## src/rtl/pipe_stage_reg.sv

```systemverilog
// Parametrised pipeline-stage register with valid/ready handshake.
// Optional two-entry skid buffer makes in_ready come from a register.
module pipe_stage_reg #(
  parameter int CTRL_WIDTH = 8,
  parameter int DATA_WIDTH = 108,
  parameter int SKID       = 1
) (
  input  logic                  clk,
  input  logic                  rst,
  input  logic                  is_hold,
  input  logic                  flush,
  input  logic                  in_valid,
  output logic                  in_ready,
  input  logic [CTRL_WIDTH-1:0] in_ctrl,
  input  logic [DATA_WIDTH-1:0] in_data,
  output logic                  out_valid,
  input  logic                  out_ready,
  output logic [CTRL_WIDTH-1:0] out_ctrl,
  output logic [DATA_WIDTH-1:0] out_data,
  output logic [1:0]            occupancy
);

  localparam bit USE_SKID = (SKID != 0);

  logic                  main_valid;
  logic [CTRL_WIDTH-1:0] main_ctrl;
  logic [DATA_WIDTH-1:0] main_data;
  logic                  skid_valid;
  logic [CTRL_WIDTH-1:0] skid_ctrl;
  logic [DATA_WIDTH-1:0] skid_data;

  logic gate;
  logic push;
  logic pop;

  assign gate = ~rst & ~is_hold & ~flush;

  generate
    if (USE_SKID) begin : g_rdy_skid
      assign in_ready = gate & ~skid_valid;
    end else begin : g_rdy_flat
      assign in_ready = gate & (~main_valid | out_ready);
    end
  endgenerate

  assign push = in_valid & in_ready;
  assign pop  = main_valid & out_ready & ~is_hold;

  // Head/skid state update: rst > flush > hold > handshake.
  always_ff @(posedge clk) begin
    if (rst) begin
      main_valid <= 1'b0;
      main_ctrl  <= '0;
      main_data  <= '0;
      skid_valid <= 1'b0;
      skid_ctrl  <= '0;
      skid_data  <= '0;
    end else if (flush) begin
      main_valid <= 1'b0;
      main_ctrl  <= '0;
      skid_valid <= 1'b0;
      skid_ctrl  <= '0;
    end else if (!is_hold) begin
      if (USE_SKID && pop && skid_valid) begin
        main_valid <= 1'b1;
        main_ctrl  <= skid_ctrl;
        main_data  <= skid_data;
        skid_valid <= 1'b0;
      end else if (push && (!main_valid || pop)) begin
        main_valid <= 1'b1;
        main_ctrl  <= in_ctrl;
        main_data  <= in_data;
      end else if (USE_SKID && push) begin
        skid_valid <= 1'b1;
        skid_ctrl  <= in_ctrl;
        skid_data  <= in_data;
      end else if (pop) begin
        main_valid <= 1'b0;
      end
    end
  end

  // Bubbles carry zero control so downstream enables stay off.
  always_comb begin
    out_valid = main_valid;
    out_ctrl  = main_valid ? main_ctrl : '0;
    out_data  = main_data;
    occupancy = {1'b0, main_valid} + {1'b0, skid_valid};
  end

endmodule
```

## config.mk

```make
export PLATFORM = asap7
export DESIGN_NAME = pipe_stage_reg
export DESIGN_NICKNAME = d
export VERILOG_FILES = /design/src/rtl/pipe_stage_reg.sv
export SDC_FILE = /design/constraint.sdc
export NUM_CORES = 1
export LEC_CHECK = 0
export ABC_CLOCK_PERIOD_IN_PS = 330
export BUFFER_PORTS_ARGS = -buffer_cell BUFx4_ASAP7_75t_R
export CAP_MARGIN = 0
export CORE_MARGIN = 1.5
export CORE_UTILIZATION = 47
export CORNER = TC
export CTS_BUF_LIST = BUFx4_ASAP7_75t_R BUFx8_ASAP7_75t_R BUFx16f_ASAP7_75t_R
export DETAILED_ROUTE_END_ITERATION = 8
export PLACE_DENSITY = 0.71
export RECOVER_POWER = 50
export SLEW_MARGIN = 10
export SYNTH_ARGS = -nofsm -noshare
export SYNTH_HDL_FRONTEND = slang
export SYNTH_SLANG_ARGS = --single-unit
```

## constraint.sdc

```tcl
# times in ps, capacitances in fF
create_clock -name clk -period 330 [get_ports clk]
set_input_delay 99 -clock clk [delete_from_list [all_inputs] [get_ports clk]]
set_output_delay 99 -clock clk [all_outputs]
set_load 3 [all_outputs]
```

# After elaboration in Yosys (flattened, before gate mapping)
# Cells that the tools add are included.
[word_totals] register_bits=234 out_inout_bits=120 word_cells=47
[classes] n_addsub=1 eq_ne=2 muxes=12 bitwise=12 reduce_logical=14
[ops] op="108-bit 2-to-1 mux" count=2
[ops] op="8-bit 2-to-1 mux" count=3
[ops] op="3-bit AND reduction" count=3
[ops] op="1-bit 2-to-1 mux" count=7
[ops] op="1-bit bitwise AND" count=6
[ops] op="1-bit inverter" count=6
[ops] op="5-bit AND reduction" count=1
[ops] op="4-bit AND reduction" count=1
[ops] op="2-bit nonzero test" count=2
[ops] op="3-bit by 1-bit inequality test with 1-bit output (second input constant)" count=1
[ops] op="3-bit nonzero test" count=1
[ops] op="1-bit by 1-bit adder with 2-bit output" count=1
[ops] op="1-bit logical AND" count=2
[ops] op="2-bit inequality test (second input constant)" count=1
[ops] op="2-bit AND reduction" count=1
[ops] op="2-bit OR reduction" count=1
[ops] op="1-bit zero test" count=1
[ops] op="1-bit logical OR" count=1

# Longest topological paths before layout
# Gate-level depths: netlist of run 1.
[logic_depth] ltp_word=8 ltp_mapped=9

# Worst setup path after synthesis of run 1
# OpenSTA, ideal clock, no wires.
[synth_timing] path_kind="input-to-reg" startpoint="input port is_hold" endpoint="register skid_data[105]" t_arrival_ps=291.9 required_ps=309.9 path_slack_ps=18.0 stages=7 n_path_buf=2 cell_sequence="INVx1 AND4x1 NAND2x1 BUFx2 BUFx2 NAND2x1 OA211x2"
[synth_between] elab_chain_len=8 elab_cells_between_ends=12 cone_classes="bitwise (8); reduce/logical (4)"
[synth_lines] item="from (decl)" line="10" source="input logic is_hold,"
[synth_lines] item="1-bit inverter (no source line) *"
[synth_lines] item="1-bit bitwise AND (2 in series)" line="36" source="assign gate = ~rst & ~is_hold & ~flush;"
[synth_lines] item="1-bit bitwise AND" line="40" source="assign in_ready = gate & ~skid_valid;"
[synth_lines] item="1-bit bitwise AND" line="46" source="assign push = in_valid & in_ready;"
[synth_lines] item="1-bit logical AND" line="69" source="end else if (push && (!main_valid || pop)) begin"
[synth_lines] item="1-bit inverter (no source line)"
[synth_lines] item="5-bit AND reduction (no source line) *"
[synth_lines] item="to (signal assigned)" line="76" source="skid_data <= in_data;"
[synth_lines] item="to (decl)" line="30" source="logic [DATA_WIDTH-1:0] skid_data;"
# Every way passes the cells marked *; elsewhere a longest branch is shown, timed or not.
# A chain may end at the register's enable or synchronous reset.

# Final worst setup path of run 1
[layout_timing] startpoint="register skid_valid" endpoint="output port occupancy[0]"
[layout_between] elab_chain_len=1
[layout_lines] item="from (decl)" line="28" source="logic skid_valid;"
[layout_lines] item="from (signal assigned)" line="55" source="skid_valid <= 1'b0;"
[layout_lines] item="from (signal assigned)" line="61" source="skid_valid <= 1'b0;"
[layout_lines] item="from (signal assigned)" line="68" source="skid_valid <= 1'b0;"
[layout_lines] item="1-bit by 1-bit adder with 2-bit output" line="88" source="occupancy = {1'b0, main_valid} + {1'b0, skid_valid};"
[layout_lines] item="to (decl)" line="20" source="output logic [1:0] occupancy"
# No other way between the ends.

==> results.ini, run 1 <==
[run_status]
status=finished, violations left
violations=setup timing

[cells_and_area]
drive_gt1_share_pct=50.55
area.growth.synth_to_final_pct=23.42
fin_area_um2=190.5
nets=1548
diodes=0

[critical_path]
path_max_fanout=3
criticalPathCategory=flop to output port
crit_path_start_kind=flop
critical_path_required_ps=231
setup.worst_path.end_class=output port
critical_path_arrival_ps=241

[global_route]
grt_pass1_vias=10200
grt_max_degree=61
gr-total-overflow=0
grt_pass1_wl_um=5235
grt_usage_pct=8.616

[detailed_routing]
drtAntennaViolNets=0
vias_per_cell=6.973
routed_wl_um=3298
drt_first_pass_iters=4
drt_drc_violations_left=0
drtIter0Drc=307
dr_total_vias=10990
wl_per_cell_um=2.093

[sta]
hold_ws_ps=39.21
min_period_ps=340.1
finalClockSkew_ps=6.882
setup_viol=10
worst_slew_pin_slew_ps=93.20
rsz0062_at_grt=true
fin_ws_ps=-10.06
max_slew_margin_pct=70.88
drv_slew=0
hold_viol=0
fin_setup_tns_ps=-58.02
timing.fmax_ghz=2.941
fin_crit_sh_pct=103.0

[job]
maxCapViolCount=0

[cts]
cts.path.max_buffers=3
clkTransAtPathRegs_ps=17
tritoncts=done
clock_latency_ps=99
numCtsBuffers=29
htreeDepth=1
cts.sinks=234
cts_root_buffer=BUFx4
ctsHoldBuffers=0

[floorplanning]
start_util_pct=47.88
io_pins=242
die-area_um2=446.1
die_h_um=21.12
num_rows=66
core_area_um2=322.4
die_w_um=21.12

[synthesis]
synth_area_leader_cell=DFFHQNx1
synth_area_leaders=DFFHQNx1 44%, OA211x2 18%, NAND2x1 13%, OA21x2 7.2%, NOR2x1 7.1%
yosysWarningCount=1
synth_nets=1294
synth_ff_type=DFFHQNx1
netlist-cell-type-count=23
yosysTopAreaCellShare_pct=44.21
synth_seq_cells=234
ys_seq_area_share_pct=44.21
netlist_instances=1172
ys_async_sr_fraction_pct=0
netlist_area_um2=154.4
syn_avg_cell_area_um2=0.1317

[place]
dpl.hpwl_um=2335
port_buffers=241
place_congestion=0.5397
placed_area_um2=182.3

[power]
ir_drop_mv=2.780
cellPowerDensity_nw_per_um2=8821
p_leak_nw=218.6

[worst_hold_path]
hp-class=input port to flop

## cells by family (layout without fill, tap and decap cells)
logic type / Yosys count / count (layout) / share of synthesized area, %
DFF: 234 / 234 / 44.21
buffers and inverters: 216 / 488 / 9.191
AOI/OAI and AO/OA: 352 / 352 / 25.47
xor gates and xnor gates: 1 / 1 / 0.1039
and+or+nand+nor: 369 / 369 / 21.03
## power breakdown
group	internal [W]	switching, W	total (W)
logic	0.0000612	0.0000460	0.000107
clock network	0.000422	0.000295	0.000716
registers	0.000852	0.00000469	0.000857
## layer usage
layer | wire length (um) | GRT usage [%] | share of wire (%)
M5 | 141 | 2.291 | 4.3
M7 | 0 | 0 | 0
M6 | 0 | 0 | 0
M2 | 1353 | 20.43 | 41
M3 | 1496 | 16.17 | 45
M4 | 306 | 3.311 | 9.3
## path summary, 6_finish.rpt
kind                                   start            end  slack [ps]  depth (start not counted)
worst max-delay path              skid_valid   occupancy[0]         -10                          3
worst min-delay path             in_data[63]  skid_data[63]          39                          2
worst max register to register    skid_valid   out_data[96]           7                          8
worst min register to register  out_data[49]   out_data[49]          76                          2
## cell usage after synthesis, drive strengths merged, types with 2 or more instances
| library cell | count |
|---|---|
| DFFHQN | 234 |
| NAND2 | 234 |
| OA211 | 232 |
| NOR2 | 126 |
| INV | 113 |
| OA21 | 109 |
| BUF | 103 |
| AO21 | 9 |
| AND3 | 2 |
| AND4 | 2 |
## worst max-delay path, stage by stage (launching register included)
cell and delay (ps):
DFFHQNx1 62, BUFx3 29, XOR2x2 34, BUFx6f 17
## sequential cells by signal, summed over array words and instances (netlist names)
register / cells
skid_ctrl: 8
skid_valid: 1
out_data: 108
out_valid: 1
main_ctrl: 8
skid_data: 108
## area by class of cell
type	instances	area, um2
fillers	1668	131.9
multi-input cells	722	72.35
flip-flops and latches	234	68.23
repair buffers	326	33.50
clock buffers	46	7.319
inverters	113	5.030
well taps	132	3.849
clock inverters	3	0.2187
## repair_timing
action | CTS | global route
setup buffers | 6 | 0
resized for setup | 34 | 4
setup endpoints to repair | 11 | 12
endpoints found under the hold margin | 0 | 0
pin swaps | 0 | 0
## cell usage in the layout (no fill, tap or decap), drive strengths merged
cell type  Yosys  layout
BUF          103     372
NAND2        234     234
DFFHQN       234     234
OA211        232     232
NOR2         126     126
INV          113     116
OA21         109     109
AO21           9       9
AND3           2       2
AND4           2       2
XOR2           1       1
OR2            1       1
AO31           1       1
NAND3          1       1
OR4            1       1
OR3            1       1
AND2           1       1
AOI21          1       1
## stage by stage
step	power [W]	utilization, %	setup slack (ps)	cells
final	0.001680	59.10	-10.06	1576
after global routing	0.001723	59.10	-20.96	1576
after CTS	0.001690	59.43	-13.22	1576
after detailed placement	0.0009910	56.56	-16.73	1521
after global placement	0.0009909	56.56	-14.12	1521
after floorplan	0.0009299	-	18.00	1172
Note: power is estimated with default switching activity, not from simulation.
==> run 2, diff against run 1 <==
--- a/config.mk
+++ b/config.mk
@@ -14,7 +14,7 @@
 export CTS_BUF_LIST = BUFx4_ASAP7_75t_R BUFx8_ASAP7_75t_R BUFx16f_ASAP7_75t_R
 export DETAILED_ROUTE_END_ITERATION = 8
 export PLACE_DENSITY = 0.71
-export RECOVER_POWER = 50
+export RECOVER_POWER = 100
 export SLEW_MARGIN = 10
 export SYNTH_ARGS = -nofsm -noshare
 export SYNTH_HDL_FRONTEND = slang
==> results.ini, run 2 (synthesis results as in run 1) <==
[critical_path]
critPathTopFamily=flip-flops
rrSetupSlack_ps=1
cp_cell_sequence=BUFx3 > XOR2x2 > BUFx6f
crit_path_start_kind=flop
cp_num_buf_inv=2
setup.worst_path.end_class=output port
path_max_fanout=3
crit_slowest_cell=DFFHQNx1
critical_path_required_ps=231
critical_path_arrival_ps=240
slowest_delay_ps=61
criticalPathCategory=flop to output port

[sta]
fin_ws_ps=-9.434
min_period_ps=339.4
finalClockSkew_ps=6.421
hold_viol=0
rsz0062_at_grt=true
setup_viol=9
drv_slew=0
fin_crit_sh_pct=102.9
worst_slew_pin_slew_ps=93.29
timing.fmax_ghz=2.946
max_slew_margin_pct=70.85

[detailed_routing]
drt_first_pass_iters=4
top_layer_used=M5
dr_wl_m3_um=1489
drtIter0Drc=312
vias_per_cell=6.977
dr_total_vias=11000
drtAntennaViolNets=0
wl_m4_um=301
drt_drc_violations_left=0
routed_wl_um=3295
wl_per_cell_um=2.091
wl_m2_um=1363

[place]
place_congestion=0.5397
dpl.hpwl_um=2335
port_buffers=241
placed_area_um2=182.3

[cts]
tritoncts=done
clkTransAtPathRegs_ps=17
numCtsBuffers=29
htreeDepth=1
ctsHoldBuffers=0
cts.path.max_buffers=3
clock_latency_ps=98
cts.sinks=234
cts_root_buffer=BUFx4

[cells_and_area]
drive_gt1_share_pct=50.55
final_common_cell=BUFx4
area.growth.synth_to_final_pct=23.09
fin_area_um2=190.0
nets=1548
diodes=0
mostFrequentLayoutCells=239 x BUFx4, 234 x NAND2x1, 234 x DFFHQNx1
finalCoreUtilization_pct=58.94

[global_route]
grt_max_degree=61
gr-total-overflow=0
grt_pass1_vias=10200
grt_usage_pct=8.616
grt_pass1_wl_um=5235

[job]
maxCapViolCount=0

[power]
cellPowerDensity_nw_per_um2=8842
p_leak_nw=216.6
ir_drop_mv=2.782

[run_status]
status=finished, violations left
violations=setup timing

[floorplanning]
num_rows=66
die_h_um=21.12
core_area_um2=322.4
die-area_um2=446.1
start_util_pct=47.88
io_pins=242
die_w_um=21.12

[worst_hold_path]
hp-class=input port to flop

-- run 2: cell count changes in the layout (fill, tap and decap cells not counted) --
cell / delta
BUFx6f: -7
BUFx2: +13
BUFx3: -9
BUFx4f: +3
-- run 2: worst paths after layout --
path                        end  cells past startpoint    startpoint
setup / recovery   occupancy[0]                      3    skid_valid
hold / removal    skid_data[63]                      2   in_data[63]
setup reg to reg   out_data[25]                      9    skid_valid
hold reg to reg    out_data[49]                      2  out_data[49]
-- run 2: worst reg2reg max path: cells and delay by family, from the launching register on --
family / cells / stage delay, ps
DFF: 1 / 62
AOI/OAI and AO/OA: 2 / 48
and+or+nand+nor: 2 / 48
buffers and inverters: 5 / 163
-- run 2: area by class of cell --
type	instances	area, um2
Clock buffer	46	7.319
Clock inverter	3	0.2187
Fill cell	1681	132.4
Inverter	113	5.030
Multi-Input combinational cell	722	72.35
Sequential cell	234	68.23
Tap cell	132	3.849
Timing Repair Buffer	326	32.99
-- run 2: what timing repair did --
item,4_1_cts,5_1_grt
setup endpoints to repair,11,12
setup buffers,6,0
resized for setup,34,4
-- run 2: through the flow --
step / hold WS [ps] / total power [W] / instances / setup WS [ps] / setup TNS, ps
5_1_grt: 30.50 / 0.001722 / 1576 / -20.96 / -253.7
3_3_place_gp: 75.75 / 0.0009909 / 1521 / -14.12 / -923.4
4_1_cts: 35.22 / 0.001690 / 1576 / -13.22 / -75.20
2_1_floorplan: 67.80 / 0.0009299 / 1172 / 18.00 / 0
3_5_place_dp: 75.29 / 0.0009910 / 1521 / -16.73 / -1173
6_report: 39.15 / 0.001680 / 1576 / -9.434 / -47.11
-- run 2: per-layer routing --
layer  up-vias  GRT usage (%)
M1        4419              -
M3         572          16.17
M2        5839          20.43
M4         166          3.311
M6           0              0
M5           0          2.291
M7           -              0
-- run 2: power by group --
part	switching (W)	internal (W)
registers	0.00000468	0.000852
clock network	0.000295	0.000422
logic	0.0000459	0.0000606
total	0.000346	0.00133
==> run 3, diff against run 2 <==
--- a/config.mk
+++ b/config.mk
@@ -7,8 +7,7 @@
 export LEC_CHECK = 0
 export ABC_CLOCK_PERIOD_IN_PS = 330
 export BUFFER_PORTS_ARGS = -buffer_cell BUFx4_ASAP7_75t_R
-export CAP_MARGIN = 0
-export CORE_MARGIN = 1.5
+export CORE_ASPECT_RATIO = 0.9
 export CORE_UTILIZATION = 47
 export CORNER = TC
 export CTS_BUF_LIST = BUFx4_ASAP7_75t_R BUFx8_ASAP7_75t_R BUFx16f_ASAP7_75t_R
==> results.ini, run 3 (synthesis results as in run 1) <==
[cts]
clock_latency_ps=97
clkTransAtPathRegs_ps=16
tritoncts=done
cts_root_buffer=BUFx4
cts.sinks=234
ctsHoldBuffers=0
cts.path.max_buffers=3
htreeDepth=1
numCtsBuffers=28

[worst_hold_path]
min_to=skid_data[17]
min_delay_path_depth=2
hold_start=in_data[17]
hp-class=input port to flop

[global_route]
grt_pass1_wl_um=5018
grt_pass1_vias=9985
gr-total-overflow=0
grt_max_degree=45
grt_usage_pct=9.171

[sta]
fin_ws_ps=-6.680
fin_crit_sh_pct=102.0
setup_viol=18
drv_slew=0
hold_viol=0
rsz0062_at_grt=true
timing.fmax_ghz=2.970
finalClockSkew_ps=5.724
min_period_ps=336.7
max_slew_margin_pct=72.68
hold_ws_ps=40.15
worst_slew_pin_slew_ps=87.43

[floorplanning]
die-area_um2=405.0
die_h_um=19.19
die_w_um=21.10
io_pins=242
core_area_um2=324.2
num_rows=63
start_util_pct=47.61

[cells_and_area]
drive_gt1_share_pct=50.90
mostFrequentLayoutCells=245 x BUFx4, 234 x NAND2x1, 234 x DFFHQNx1
fin_area_um2=191.7
diodes=0
fillCellCount=1647
area.growth.synth_to_final_pct=24.19
final_common_cell=BUFx4
nets=1555

[critical_path]
rrSetupSlack_ps=-5
crit_path_frequent_cell=BUFx6f
timing.rr.start=skid_valid
r2r_cells=9
critical_path_required_ps=231
path_max_fanout=4
cp_num_buf_inv=3
crit_slowest_cell=DFFHQNx1
setup.worst_path.end_class=output port
slowest_delay_ps=59
crit_path_start_kind=flop
r2r_end=skid_data[80]
critPathTopFamily=buffers and inverters
critical_path_arrival_ps=238
cp_cell_sequence=BUFx6f > BUFx6f > NOR2x2 > BUFx6f
criticalPathCategory=flop to output port
worst-path-stages=4

[detailed_routing]
top_layer_used=M5
wl_m2_um=1314
drtIter0Drc=257
wl_m4_um=319
drtAntennaViolNets=0
dr_total_vias=11000
drt_first_pass_iters=4
drt_drc_violations_left=0
vias_per_cell=6.969
wl_per_cell_um=2.005
dr_wl_m3_um=1385
routed_wl_um=3164

[run_status]
status=finished, violations left
violations=setup timing

[power]
ir_drop_mv=5.105
cellPowerDensity_nw_per_um2=8687
p_leak_nw=222.5

[place]
placed_area_um2=183.1
port_buffers=241
dpl.hpwl_um=2230
place_congestion=0.5474

[job]
maxCapViolCount=0

run 3: changes by cell type in the layout (fill, tap and decap cells not counted):
cell	before	now
BUFx4f	3	6
BUFx2	32	18
NOR2x1	118	117
BUFx4	239	245
BUFx8	36	32
NOR2x2	8	9
INVx5	1	0
BUFx3	36	38
BUFx6f	26	42
BUFx12f	0	1
INVx4	2	1
run 3: how the worst max path moves through the flow:
stage                endpoint  slack (ps)       from
6_report          out_ctrl[0]          -7  out_valid
5_1_grt           out_ctrl[0]         -18  out_valid
4_1_cts          occupancy[0]         -11  out_valid
3_5_place_dp     out_data[63]         -14    is_hold
3_3_place_gp     out_data[63]         -13    is_hold
2_1_floorplan  skid_data[105]          18    is_hold
run 3: where the power goes:
part	switching, W	total (W)	leakage, nW	internal (W)
sequential	0.00000472	0.000856	51.2	0.000852
clock	0.000290	0.000701	9.60	0.000410
combinational	0.0000465	0.000108	162	0.0000615
run 3: area by class of cell:
| class | instances | area (um2) | area share [%] |
|---|---|---|---|
| clock inverter | 1 | 0.05832 | 0.03042 |
| multi-input combinational | 722 | 72.40 | 37.77 |
| inverter | 113 | 5.001 | 2.609 |
| tap | 126 | 3.674 | 1.917 |
| sequential | 234 | 68.23 | 35.59 |
| clock buffer | 48 | 7.232 | 3.772 |
| timing repair buffer | 334 | 35.09 | 18.31 |
run 3: repair_timing:
item	CTS	global route
setup endpoints to repair	11	12
gates resized for setup	33	3
pin swaps	1	1
endpoints found under the hold margin	0	0
cloned	0	0
setup buffers	7	2
run 3: worst reg2reg max path, stage delays in order, from the launching register on:
cell	delay, ps
DFFHQNx1	55
BUFx2	27
BUFx2	23
BUFx2	23
AND4x1	37
NAND2x1	17
BUFx2	38
BUFx2	52
NAND2x1	21
OA211x2	29
run 3: per-layer routing:
metal	track usage (%)	vias to the layer above
M1	-	4434
M2	22.94	5790
M3	16.41	608
M4	3.399	165
M5	2.350	0
M6	0	0
M7	0	-
run 3: through the flow:
step	util [%]	total power [W]	TNS (ps)	cells	setup slack, ps
6_report	59.12	0.001665	-80.55	1578	-6.680
5_1_grt	59.12	0.001706	-643.7	1578	-18.44
4_1_cts	59.28	0.001675	-100.3	1576	-11.20
3_5_place_dp	56.45	0.0009912	-1088	1520	-14.40
3_3_place_gp	56.45	0.0009911	-844.7	1520	-12.71
2_1_floorplan	-	0.0009299	0	1172	18.00
